**src/rtl/cpu_pkg.sv**
```systemverilog
// Shared CPU datapath widths and the write-back entry type.
package cpu_pkg;

    localparam int DATA_W = 32;
    localparam int ADDR_W = 5;
    localparam int NREG   = 2 ** ADDR_W;

    typedef struct packed {
        logic [ADDR_W-1:0] waddr;
        logic [DATA_W-1:0] wdata;
    } wb_entry_t;

endpackage

```
**src/rtl/wb_fifo.sv**
```systemverilog
// Synchronous FIFO for long-latency write-back results.
// The pointers carry an extra wrap bit so that full and empty can be told apart.
module wb_fifo
    import cpu_pkg::*;
#(
    parameter int  DEPTH = 4,
    parameter type T     = wb_entry_t
) (
    input  logic clk,
    input  logic rst_n,
    input  logic push,
    input  logic pop,
    input  T     din,
    output T     head,
    output logic full,
    output logic empty
);

    localparam int AW = $clog2(DEPTH);

    T             mem [DEPTH];
    logic [AW:0]  wr_ptr;
    logic [AW:0]  rd_ptr;
    logic         push_ok;
    logic         pop_ok;

    assign empty   = (wr_ptr == rd_ptr);
    assign full    = (wr_ptr[AW] != rd_ptr[AW]) && (wr_ptr[AW-1:0] == rd_ptr[AW-1:0]);
    assign push_ok = push && !full;
    assign pop_ok  = pop && !empty;
    assign head    = mem[rd_ptr[AW-1:0]];

    always_ff @(posedge clk or negedge rst_n) begin
        if (!rst_n) begin
            wr_ptr <= '0;
            rd_ptr <= '0;
        end else begin
            if (push_ok) wr_ptr <= wr_ptr + 1'b1;
            if (pop_ok)  rd_ptr <= rd_ptr + 1'b1;
        end
    end

    // Storage needs no reset: the pointers alone define what is valid.
    always_ff @(posedge clk) begin
        if (push_ok) mem[wr_ptr[AW-1:0]] <= din;
    end

endmodule

```
**src/rtl/wb_queue.sv**
```systemverilog
// Register-file write-port arbiter: ALU results pass straight through, long-latency
// results are queued and retired on idle cycles, with a per-register pending scoreboard.
module wb_queue
    import cpu_pkg::*;
#(
    parameter int DEPTH  = 4,
    parameter int DATA_W = cpu_pkg::DATA_W,
    parameter int ADDR_W = cpu_pkg::ADDR_W
) (
    input  logic                   clk,
    input  logic                   rst_n,
    input  logic                   alu_wen,
    input  logic [ADDR_W-1:0]      alu_waddr,
    input  logic [DATA_W-1:0]      alu_wdata,
    input  logic                   issue_valid,
    input  logic [ADDR_W-1:0]      issue_waddr,
    input  logic                   lu_valid,
    output logic                   lu_ready,
    input  logic [ADDR_W-1:0]      lu_waddr,
    input  logic [DATA_W-1:0]      lu_wdata,
    output logic                   wen,
    output logic [ADDR_W-1:0]      waddr,
    output logic [DATA_W-1:0]      wdata,
    output logic [(2**ADDR_W)-1:0] busy,
    output logic                   err
);

    localparam int NR = 2 ** ADDR_W;

    typedef struct packed {
        logic [ADDR_W-1:0] waddr;
        logic [DATA_W-1:0] wdata;
    } entry_t;

    entry_t     fifo_din;
    entry_t     fifo_head;
    logic       fifo_full;
    logic       fifo_empty;
    logic       push;
    logic       pop;
    logic [1:0] cnt     [NR];
    logic [1:0] cnt_nxt [NR];
    logic       err_set;

    assign lu_ready = !fifo_full;
    assign push     = lu_valid && !fifo_full;
    assign pop      = !alu_wen && !fifo_empty;
    assign fifo_din = '{waddr: lu_waddr, wdata: lu_wdata};

    wb_fifo #(
        .DEPTH (DEPTH),
        .T     (entry_t)
    ) u_fifo (
        .clk   (clk),
        .rst_n (rst_n),
        .push  (push),
        .pop   (pop),
        .din   (fifo_din),
        .head  (fifo_head),
        .full  (fifo_full),
        .empty (fifo_empty)
    );

    always_comb begin
        wen   = alu_wen || !fifo_empty;
        waddr = alu_waddr;
        wdata = alu_wdata;
        if (!alu_wen && !fifo_empty) begin
            waddr = fifo_head.waddr;
            wdata = fifo_head.wdata;
        end
    end

    // Retire is applied before issue, so a same-cycle issue and retire to one register cancel.
    always_comb begin
        err_set = alu_wen && busy[alu_waddr];
        for (int r = 0; r < NR; r++) begin
            busy[r]    = (cnt[r] != 2'd0);
            cnt_nxt[r] = cnt[r];
            if (pop && fifo_head.waddr == ADDR_W'(r)) begin
                if (cnt[r] == 2'd0) err_set = 1'b1;
                else                cnt_nxt[r] = cnt[r] - 2'd1;
            end
            if (issue_valid && issue_waddr == ADDR_W'(r)) begin
                if (cnt[r] == 2'd3)          err_set = 1'b1;
                if (cnt_nxt[r] != 2'd3)      cnt_nxt[r] = cnt_nxt[r] + 2'd1;
            end
        end
    end

    always_ff @(posedge clk or negedge rst_n) begin
        if (!rst_n) begin
            for (int r = 0; r < NR; r++) cnt[r] <= 2'd0;
            err <= 1'b0;
        end else begin
            for (int r = 0; r < NR; r++) cnt[r] <= cnt_nxt[r];
            err <= err || err_set;
        end
    end

endmodule
```
**config.mk**
```make
export PLATFORM = ihp-sg13g2
export DESIGN_NAME = wb_queue
export DESIGN_NICKNAME = d
export VERILOG_FILES = /design/src/rtl/cpu_pkg.sv /design/src/rtl/wb_fifo.sv /design/src/rtl/wb_queue.sv
export SDC_FILE = /design/constraint.sdc
export NUM_CORES = 1
export LEC_CHECK = 0
export ABC_AREA = 1
export BUFFER_PORTS_ARGS = -buffer_cell sg13g2_buf_2
export CAP_MARGIN = 20
export CORE_MARGIN = 20
export CORE_UTILIZATION = 59
export DETAILED_ROUTE_END_ITERATION = 8
export PLACE_DENSITY = 0.82
export RECOVER_POWER = 50
export SLEW_MARGIN = 20
export SYNTH_ARGS = -nofsm -noshare
export SYNTH_HDL_FRONTEND = slang
export SYNTH_SLANG_ARGS = --single-unit
```
**constraint.sdc**
```tcl
create_clock -name clk -period 1.45 [get_ports clk]
set_input_delay 0.0725 -clock clk [delete_from_list [all_inputs] [get_ports clk]]
set_output_delay 0.0725 -clock clk [all_outputs]
set_load 0.005 [all_outputs]
```
==> results of run 1 <==
==> layout make-up <==
| class | count | area, sq um |
|---|---|---|
| tie | 148 | 1070 |
| multi-input combinational | 1197 | 11200 |
| clock buffer | 34 | 1430 |
| fill | 1161 | 5670 |
| inverter | 144 | 824 |
| timing repair buffer | 511 | 6950 |
| sequential | 219 | 10700 |
==> worst max-delay path by stage <==
| stage | cells past startpoint | end | start | slack, ps |
|---|---|---|---|---|
| 6_report | 14 | err | u_fifo.wr_ptr[1] | -320 |
| 5_1_grt | 14 | err | u_fifo.rd_ptr[0] | -440 |
| 4_1_cts | 16 | u_fifo.mem[3][26] | u_fifo.rd_ptr[1] | -110 |
| 3_5_place_dp | 14 | cnt[2] | u_fifo.rd_ptr[0] | -130 |
| 3_3_place_gp | 12 | cnt[40] | u_fifo.rd_ptr[0] | -40 |
| 2_1_floorplan | 14 | err | u_fifo.rd_ptr[0] | 140 |
==> worst max-delay path, stage by stage (launching register included) <==
cell      delay [ps]
dfrbpq_1         260
xnor2_1          150
buf_1            100
nand3_1          160
nand2_2          110
buf_8            100
nor2_2            70
buf_8            110
buf_1             80
nand2_2           40
o21ai_1           60
nor2_1           120
nand2_1          100
nor3_2           110
nand2_1           60
==> cell usage in the layout (no fill, tap or decap), types with 97 or more instances in the layout <==
cell,Yosys,routed
buf_1,47,197
o21ai_1,206,206
buf_2,28,180
nand2_1,356,250
inv_1,140,134
tiehi,1,148
nor2_1,115,97
dfrbpq_1,219,217
nand3_1,110,110
nand2_2,20,126
==> per-layer routing <==
layer   routed length [microns]  part of all wire [%]
Metal2                    35000                    49
Metal3                    26700                    37
Metal4                     9890                    14
Metal5                       84                  0.12
==> synth_stat cells <==
master      n  area, sq um
nor2_1    115          835
inv_4       1         10.9
inv_8       1         18.1
nand3_1   110          998
xnor2_1     6         87.1
nand3b_1    3         38.1
inv_2       2         14.5
nand2_2    20          218
o21ai_1   206         1870
nor2b_2     1         12.7
buf_2      28          254
tiehi       1         7.26
nor2b_1    30          272
nor2_2     22          240
nand2_1   356         2580
xor2_1      1         14.5
buf_4       4         58.1
nand2b_1   96          871
a22oi_1    35          380
nor3_1     44          399
nand4_1    13          142
a21oi_1   106          962
a21o_1     32          406
buf_1      47          341
a221oi_1    1         14.5
dfrbpq_1  219        10700
buf_8      11          259
inv_1     140          762
==> power by group through the flow <==
stage / Clock [W] / Sequential [W] / Combinational, W
floorplan: 0 / 0.0128 / 0.00624
global placement: 0 / 0.0131 / 0.00926
detailed placement: 0 / 0.0132 / 0.00963
CTS: 0.00492 / 0.0132 / 0.0118
global route: 0.00522 / 0.0137 / 0.0158
finish: 0.00504 / 0.0136 / 0.0149
==> what timing repair did <==
action                                 CTS  global route
endpoints found under the hold margin   20             0
hold buffers                             8             0
cloned                                   0             0
pin swaps                               46            92
setup buffers                           53            62
gates resized for setup                249           232
setup endpoints to repair               95           254
==> through the flow <==
stage	cell area [sq um]	cells	hold slack, ps
floorplan	23900	1798	170
global placement	26600	2108	274
detailed placement	26600	2108	278
CTS	30100	2203	2.10
global route	32200	2253	-1.71
finish	32200	2253	17.2
==> logic make-up (layout without fill, tap and decap cells) <==
family | after synthesis | in the layout
flip-flops | 219 | 219
AO/OA/AOI/OAI | 380 | 380
other | 1 | 148
buffers and inverters | 234 | 689
XOR/XNOR | 7 | 7
AND/OR/NAND/NOR | 810 | 810
==> registers in the layout, indices dropped and copies added (netlist names) <==
register,cells
u_fifo.mem,148
cnt,64
u_fifo.rd_ptr,3
u_fifo.wr_ptr,3
err,1
==> results.sh, run 1 <==
export IMPL_ant_nets=0
export IMPL_grt_setup_unrepaired="true"
export IMPL_vias=14982
export IMPL_finalHoldViolations=0
export IMPL_yosysWarnings=1
export IMPL_reg2reg_from="u_fifo.wr_ptr[1]"
export IMPL_grt_overflow=0
export IMPL_synth_comb_area_leader="simple AND/OR/NAND/NOR gates"
export IMPL_required_ps=1640
export IMPL_swShare_pct=33.6
export IMPL_yosysUniqueCellTypes=28
export IMPL_cts_inserted_buffers=33
export IMPL_initial_utilization_pct=60.2
export IMPL_max_slew_margin_rel_pct=86.5
export IMPL_dp_slack_ps=-131
export IMPL_dpl_hpwl_microns=41100
export IMPL_layout_setup_ws_ps=-323
export IMPL_ios=156
export IMPL_outcome="complete, but fails checks"
export IMPL_comb_power_share_pct=44.5
export IMPL_grt_pass1_wl_microns=90700
export IMPL_timing_final_crit_share_pct=122
export IMPL_power_share_clock_pct=15.0
export IMPL_critical_path_endpoint_type="register"
export IMPL_synthXorXnorAreaFrac_pct=0.446
export IMPL_crit_path_max_fanout=6
export IMPL_grt_busiest_layer="Metal2"
export IMPL_use_metal2_pct=36.3
export IMPL_post_route_util_pct=85.0
export IMPL_slew_violations=0
export IMPL_syn_inst=1651
export IMPL_antenna_found_initial=0
export IMPL_cts_htree_levels=2
export IMPL_drc=0
export IMPL_ir_worst_vdd_mv=46.4
export IMPL_hold_end="u_fifo.mem[0][3]"
export IMPL_drv_fanout=0
export IMPL_r2r_end="err"
export IMPL_routabilityCongestion=0.555
export IMPL_hp_class="primary input to register"
export IMPL_synth_compound_area_share_pct=15.9
export IMPL_worst_pin_slew_ps=339
export IMPL_numClockSinks=219
export IMPL_wl_per_cell_microns=31.8
export IMPL_syn_area_per_cell_sq_um=13.8
export IMPL_cts_path_max_buffers=3
export IMPL_vias_per_cell=6.65
export IMPL_violations="negative setup slack"
export IMPL_drv_cap=0
export IMPL_nWellTaps=0
export IMPL_p_int_w=0.0223
export IMPL_clk_latency_ps=310
export IMPL_min_period_ps=1770
export IMPL_p_leak_nw=698
export IMPL_fmax_ghz=0.564
export IMPL_grt_pass1_vias=13136
export IMPL_grt_max_degree=9
export IMPL_sequentialPowerShare_pct=40.5
export IMPL_clk_pin_slew_ps=30
export IMPL_ys_ff_latch=219
export IMPL_p_sw_w=0.0113
export IMPL_fin_nets=2338
export IMPL_die_area_sq_um=56000
export IMPL_metal3_usage_pct=19.4
export IMPL_drive_above_1_share_pct=26.1
export IMPL_hp_start="lu_wdata[3]"
export IMPL_tns_ps=-23840
export IMPL_root_buffer="buf_8"
export IMPL_holdPathStages=3
export IMPL_use_metal4_pct=1.07
export IMPL_synth_cell_area_sq_um=22800
export IMPL_p_per_area_nw_per_um2=1040
export IMPL_num_rows=51
export IMPL_clock_skew_ps=15.3
export IMPL_drt_pass1_iterations=5
export IMPL_globalRouteTotalUtil_pct=13.7
export IMPL_cp_arrival_ps=1960
export IMPL_fp_dieW_microns=237
export IMPL_core_sq_um=37800
export IMPL_ys_seq_area_share_pct=47.1
export IMPL_portBuffers=155
export IMPL_crit_path_start_kind="register"
export IMPL_reg2regPathDepth=14
export IMPL_synthSimpleGateAreaFrac_pct=29.0
export IMPL_drt_iter0_markers=1730
export IMPL_setup_violations=185
export IMPL_path_class="register to register"
export IMPL_synth_mux_area_share_pct=0
export IMPL_total_power_w=0.0335
export IMPL_area_delta_synth_final_pct=41.2
export IMPL_antenna_cells=0
export IMPL_cts_tree="done"
export IMPL_routed_wl_microns=71700
export IMPL_r2r_slack_ps=-320
export IMPL_die_height_microns=237
No activity file was read; power rests on OpenSTA's default activity.
==> run 2, diff against run 1 <==
--- a/config.mk
+++ b/config.mk
@@ -8,11 +8,11 @@
 export ABC_AREA = 1
 export BUFFER_PORTS_ARGS = -buffer_cell sg13g2_buf_2
 export CAP_MARGIN = 20
-export CORE_MARGIN = 20
 export CORE_UTILIZATION = 59
 export DETAILED_ROUTE_END_ITERATION = 8
 export PLACE_DENSITY = 0.82
 export RECOVER_POWER = 50
+export SKIP_CTS_REPAIR_TIMING = 1
 export SLEW_MARGIN = 20
 export SYNTH_ARGS = -nofsm -noshare
 export SYNTH_HDL_FRONTEND = slang
==> run 2 against run 1 <==
  * The run still ends with negative setup slack unresolved
  * Critical path type unchanged
  * Core utilization is 6.5 points lower
  * Cell count is 2.6% lower
  * Largest power group is now registers
  * Highest routed layer unchanged
  * Sequential cell count stayed put
  * Critical endpoint is now cnt[24]
  * Total power is 12% lower
==> results.sh, run 2 (synthesis gave the netlist of run 1 again) <==
export IMPL_cts_htree_levels=2
export IMPL_p_leak_nw=741
export IMPL_antenna_found_initial=0
export IMPL_grt_max_degree=9
export IMPL_crit_path_max_fanout=5
export IMPL_area_delta_synth_final_pct=30.1
export IMPL_crit_path_start_kind="register"
export IMPL_drt_iter0_markers=904
export IMPL_dpl_cell_count=2087
export IMPL_drv_cap=0
export IMPL_cts_inserted_buffers=33
export IMPL_die_height_microns=232
export IMPL_layout_setup_ws_ps=-163
export IMPL_clock_skew_ps=13.8
export IMPL_instances_no_fill=2195
export IMPL_initial_utilization_pct=60.4
export IMPL_timing_final_crit_share_pct=111
export IMPL_cts_path_max_buffers=3
export IMPL_clk_pin_slew_ps=30
export IMPL_fp_dieW_microns=232
export IMPL_dp_slack_ps=-92.9
export IMPL_ios=156
export IMPL_slew_violations=0
export IMPL_fin_nets=2280
export IMPL_drv_fanout=0
export IMPL_core_sq_um=37800
export IMPL_grt_pass1_vias=12121
export IMPL_reg2reg_from="u_fifo.rd_ptr[1]"
export IMPL_grt_setup_unrepaired="true"
export IMPL_drc=0
export IMPL_nWellTaps=0
export IMPL_tns_ps=-6730
export IMPL_drt_pass1_iterations=5
export IMPL_multi_input_area_sq_um=10900
export IMPL_routed_wl_microns=54100
export IMPL_path_class="register to register"
export IMPL_portBuffers=155
export IMPL_violations="negative setup slack"
export IMPL_cp_startpoint="u_fifo.rd_ptr[1]"
export IMPL_vias_per_cell=6.02
export IMPL_routabilityCongestion=0.545
export IMPL_nFillCells=1551
export IMPL_outcome="complete, but fails checks"
export IMPL_total_power_w=0.0296
export IMPL_fmax_ghz=0.620
export IMPL_worst_pin_slew_ps=343
export IMPL_grt_pass1_wl_microns=78100
export IMPL_antenna_cells=0
export IMPL_layout_commonest_cell="nand2_1"
export IMPL_globalRouteTotalUtil_pct=12.0
export IMPL_hp_class="primary input to register"
export IMPL_p_per_area_nw_per_um2=999
export IMPL_required_ps=1640
export IMPL_layout_common_cells="nand2_1, dfrbpq_1, o21ai_1, buf_1, buf_2"
export IMPL_ant_nets=0
export IMPL_numClockSinks=219
export IMPL_grt_overflow=0
export IMPL_clk_latency_ps=310
export IMPL_min_period_ps=1610
export IMPL_ir_worst_vdd_mv=34.5
export IMPL_finalHoldViolations=0
export IMPL_num_rows=51
export IMPL_dpl_hpwl_microns=40000
export IMPL_setup_violations=96
export IMPL_holdWs_ps=12.6
export IMPL_wl_per_cell_microns=24.7
export IMPL_root_buffer="buf_8"
export IMPL_cts_tree="done"
export IMPL_largest_reg_flops=148
export IMPL_regArea_sq_um=10700
export IMPL_drive_above_1_share_pct=20.5
export IMPL_cp_arrival_ps=1810
export IMPL_hp_start="lu_wdata[18]"
export IMPL_vias=13220
export IMPL_die_area_sq_um=53600
export IMPL_max_slew_margin_rel_pct=86.3
export IMPL_critical_path_endpoint_type="register"
run 2: layer usage:
layer / vias to the layer above / share of wire, % / GRT usage (%) / wire length (microns)
Metal5: - / 0.039 / 0 / 21
Metal3: 677 / 40 / 18.1 / 21700
Metal4: 8 / 8.1 / 0.647 / 4400
Metal2: 6004 / 52 / 30.5 / 28000
Metal1: 6531 / - / - / -
run 2: final timing paths:
path	to	slack [ps]	cells past startpoint
worst min register to register	u_fifo.mem[0][24]	290	2
max in group asynchronous	cnt[63]	460	4
worst min-delay path	u_fifo.mem[0][18]	10	3
worst max-delay path	cnt[24]	-160	13
worst max register to register	cnt[24]	-160	13
min in group asynchronous	cnt[44]	410	2
run 2: report_power, final:
part | switching (W) | internal (W) | total, W
combinational | 0.00628 | 0.00518 | 0.0115
clock | 0.00174 | 0.00314 | 0.00488
sequential | 0.00131 | 0.0120 | 0.0133
run 2: cell type report:
cell class | count | area share (%)
inverter | 144 | 2.81
timing repair buffer | 453 | 15.9
clock buffer | 34 | 4.83
multi-input combinational | 1197 | 36.7
tie | 148 | 3.62
sequential | 219 | 36.2
run 2: stage by stage:
step | area [sq um] | utilization, %
2_1_floorplan | 23900 | -
3_3_place_gp | 26300 | 69.6
3_5_place_dp | 26300 | 69.6
4_1_cts | 27700 | 73.4
5_1_grt | 29600 | 78.5
6_report | 29600 | 78.5
run 2: critical path, stage by stage, from the launching register on:
cell and delay (ps):
dfrbpq_2 240, buf_1 110, nand2_2 110, buf_1 100, nor2b_1 90, nor2_2 60
nand2_2 60, nand2_2 120, nor2_2 150, nand2_2 100, buf_8 100, o21ai_1 100
nor2b_1 130, a21oi_1 40
==> run 3, diff against run 2 <==
--- a/config.mk
+++ b/config.mk
@@ -5,12 +5,12 @@
 export SDC_FILE = /design/constraint.sdc
 export NUM_CORES = 1
 export LEC_CHECK = 0
-export ABC_AREA = 1
 export BUFFER_PORTS_ARGS = -buffer_cell sg13g2_buf_2
 export CAP_MARGIN = 20
-export CORE_UTILIZATION = 59
+export CORE_ASPECT_RATIO = 0.75
+export CORE_UTILIZATION = 64
 export DETAILED_ROUTE_END_ITERATION = 8
-export PLACE_DENSITY = 0.82
+export PLACE_DENSITY = 0.88
 export RECOVER_POWER = 50
 export SKIP_CTS_REPAIR_TIMING = 1
 export SLEW_MARGIN = 20
==> constraint.sdc (replaced) <==
create_clock -name clk -period 1.9 [get_ports clk]
set_input_delay 0.095 -clock clk [delete_from_list [all_inputs] [get_ports clk]]
set_output_delay 0.095 -clock clk [all_outputs]
set_load 0.005 [all_outputs]
==> run 3 against run 2 <==
  * The run now ends clean
  * Setup slack better by 220 ps
  * Combinational power is 37% lower
  * Clock-buffer cell count stayed put
  * Cell count is 30% lower
  * First-iteration DRC count is 18% lower
  * Final area is 10% lower
  * Clock skew is 7.3 ps lower
==> results.sh, run 3 <==
export IMPL_outcome="completed"
export IMPL_metal4_length_microns=2110
export IMPL_yosysTopAreaCellShare_pct=47.2
export IMPL_portBuffers=155
export IMPL_fp_dieW_microns=253
export IMPL_crit_path_start_kind="register"
export IMPL_slew_violations=0
export IMPL_die_height_microns=198
export IMPL_initial_utilization_pct=66.0
export IMPL_routabilityCongestion=0.578
export IMPL_wl_metal3_microns=21100
export IMPL_layout_commonest_cell="dfrbpq_1"
export IMPL_critical_path_endpoint_type="register"
export IMPL_synthXorXnorAreaFrac_pct=2.43
export IMPL_yosysTopAreaCell="dfrbpq_1"
export IMPL_metal2_length_microns=26200
export IMPL_routed_wl_microns=49500
export IMPL_min_period_ps=1850
export IMPL_ant_nets=0
export IMPL_required_ps=2060
export IMPL_fin_nets=1629
export IMPL_crit_path_max_fanout=6
export IMPL_die_area_sq_um=50000
export IMPL_total_power_w=0.0213
export IMPL_drive_above_1_share_pct=13.6
export IMPL_power_share_clock_pct=17.4
export IMPL_layout_common_cells="dfrbpq_1, mux2_1, nand2_1"
export IMPL_path_class="register to register"
export IMPL_antenna_cells=0
export IMPL_nWellTaps=0
export IMPL_num_rows=42
export IMPL_reg2regPathDepth=9
export IMPL_antenna_found_initial=0
export IMPL_cts_htree_levels=2
export IMPL_ys_ff_latch=219
export IMPL_dpl_hpwl_microns=36000
export IMPL_worst_pin_slew_ps=461
export IMPL_grt_max_degree=9
export IMPL_grt_pass1_vias=9925
export IMPL_dpl_cell_count=1484
export IMPL_p_int_w=0.0154
export IMPL_cts_path_max_buffers=3
export IMPL_final_area_sq_um=26700
export IMPL_area_delta_synth_final_pct=17.4
export IMPL_core_sq_um=34400
export IMPL_synthSimpleGateAreaFrac_pct=18.6
export IMPL_hp_class="primary input to register"
export IMPL_ys_seq_area_share_pct=47.2
export IMPL_hp_start="lu_waddr[2]"
export IMPL_globalRouteTotalUtil_pct=12.4
export IMPL_multi_input_area_sq_um=10800
export IMPL_drc=0
export IMPL_numClockSinks=219
export IMPL_vias_per_cell=6.53
export IMPL_cp_arrival_ps=2010
export IMPL_reg2reg_from="u_fifo.rd_ptr[0]"
export IMPL_holdPathStages=2
export IMPL_drv_cap=0
export IMPL_max_slew_margin_rel_pct=81.6
export IMPL_p_leak_nw=694
export IMPL_swShare_pct=27.9
export IMPL_p_per_area_nw_per_um2=800
export IMPL_p_sw_w=0.00595
export IMPL_cts_tree="done"
export IMPL_regArea_sq_um=10700
export IMPL_root_buffer="buf_8"
export IMPL_synth_compound_area_share_pct=4.45
export IMPL_clk_latency_ps=300
export IMPL_drv_fanout=0
export IMPL_synth_cell_area_sq_um=22700
export IMPL_grt_overflow=0
export IMPL_hold_end="u_fifo.mem[2][34]"
export IMPL_vias=10083
export IMPL_synth_main_ff_cell="dfrbpq_1"
export IMPL_comb_power_share_pct=34.1
export IMPL_synth_mux_area_share_pct=22.5
export IMPL_finalHoldViolations=0
export IMPL_cts_inserted_buffers=33
export IMPL_synthMostInstantiatedCell="dfrbpq_1"
export IMPL_place_area_sq_um=25000
export IMPL_largest_reg_flops=148
export IMPL_nFillCells=1317
export IMPL_yosysWarnings=1
export IMPL_syn_inst=1179
export IMPL_fmax_ghz=0.541
export IMPL_grt_pass1_wl_microns=73100
export IMPL_tns_ps=0
export IMPL_synth_common_cells="dfrbpq_1, mux2_1, nand2_1"
export IMPL_setup_violations=0
export IMPL_wl_per_cell_microns=32.1
export IMPL_yosysUniqueCellTypes=40
export IMPL_synth_comb_area_leader="multiplexers"
export IMPL_syn_area_per_cell_sq_um=19.3
export IMPL_instances_no_fill=1544
export IMPL_post_route_util_pct=77.4
export IMPL_timing_final_crit_share_pct=97.2
export IMPL_ys_top_cells_by_area="dfrbpq_1, mux2_1, mux4_1"
export IMPL_clk_pin_slew_ps=30
export IMPL_drt_iter0_markers=744
export IMPL_ir_worst_vdd_mv=49.2
export IMPL_r2r_end="cnt[46]"
export IMPL_drt_pass1_iterations=4
export IMPL_sequentialPowerShare_pct=48.5
export IMPL_r2r_slack_ps=50
export IMPL_clock_skew_ps=6.45
export IMPL_ios=156
run 3: cell families after synthesis:
logic type	count (synthesis)
flip-flops	219
AO/OA/AOI/OAI	107
XOR/XNOR	38
multiplexers	233
buffers and inverters	114
other	1
AND/OR/NAND/NOR	467
run 3: power by group through the flow:
stage	Combinational (W)	Clock, W	Sequential (W)
floorplan	0.00568	0	0.00978
global placement	0.00684	0	0.0102
detailed placement	0.00702	0	0.0103
CTS	0.00716	0.00372	0.0103
global route	0.00775	0.00388	0.0105
finish	0.00729	0.00372	0.0103
run 3: metal layers:
| layer | vias up | GRT usage [%] | part of all wire (%) |
|---|---|---|---|
| Metal1 | 4957 | - | - |
| Metal2 | 4708 | 31.4 | 53 |
| Metal3 | 405 | 19.3 | 43 |
| Metal4 | 13 | 0.291 | 4.3 |
| Metal5 | - | 0.0615 | 0.21 |
run 3: critical path, stage by stage (launching register included):
cell and delay [ps]:
dfrbpq_2 210, buf_8 100, mux4_1 270, buf_1 150
nor2b_2 170, nand4_1 310, nor2_2 200, or3_2 140
nand3_1 100, o21ai_1 60
run 3: how the worst max path moves through the flow:
stage	slack, ps	endpoint	depth (start not counted)	from
2_1_floorplan	410	cnt[18]	10	u_fifo.rd_ptr[0]
3_3_place_gp	120	cnt[40]	9	u_fifo.rd_ptr[0]
3_5_place_dp	80	cnt[62]	8	u_fifo.rd_ptr[1]
4_1_cts	-250	wdata[23]	7	u_fifo.rd_ptr[1]
5_1_grt	-20	cnt[62]	8	u_fifo.rd_ptr[1]
6_report	50	cnt[46]	9	u_fifo.rd_ptr[0]
run 3: final cells by class:
class | instances | share of cell area (%)
Timing Repair Buffer | 271 | 9.23
Sequential cell | 219 | 40.2
Multi-Input combinational cell | 845 | 40.5
Inverter | 27 | 0.578
Clock buffer | 34 | 5.37
Tie cell | 148 | 4.03
run 3: per-stage QoR:
step / worst slack [ps] / hold slack (ps)
floorplan: 410 / 192
global placement: 121 / 285
detailed placement: 76.1 / 292
CTS: -247 / -7.72
global route: -24.1 / 0.0463
finish: 53.3 / 22.1
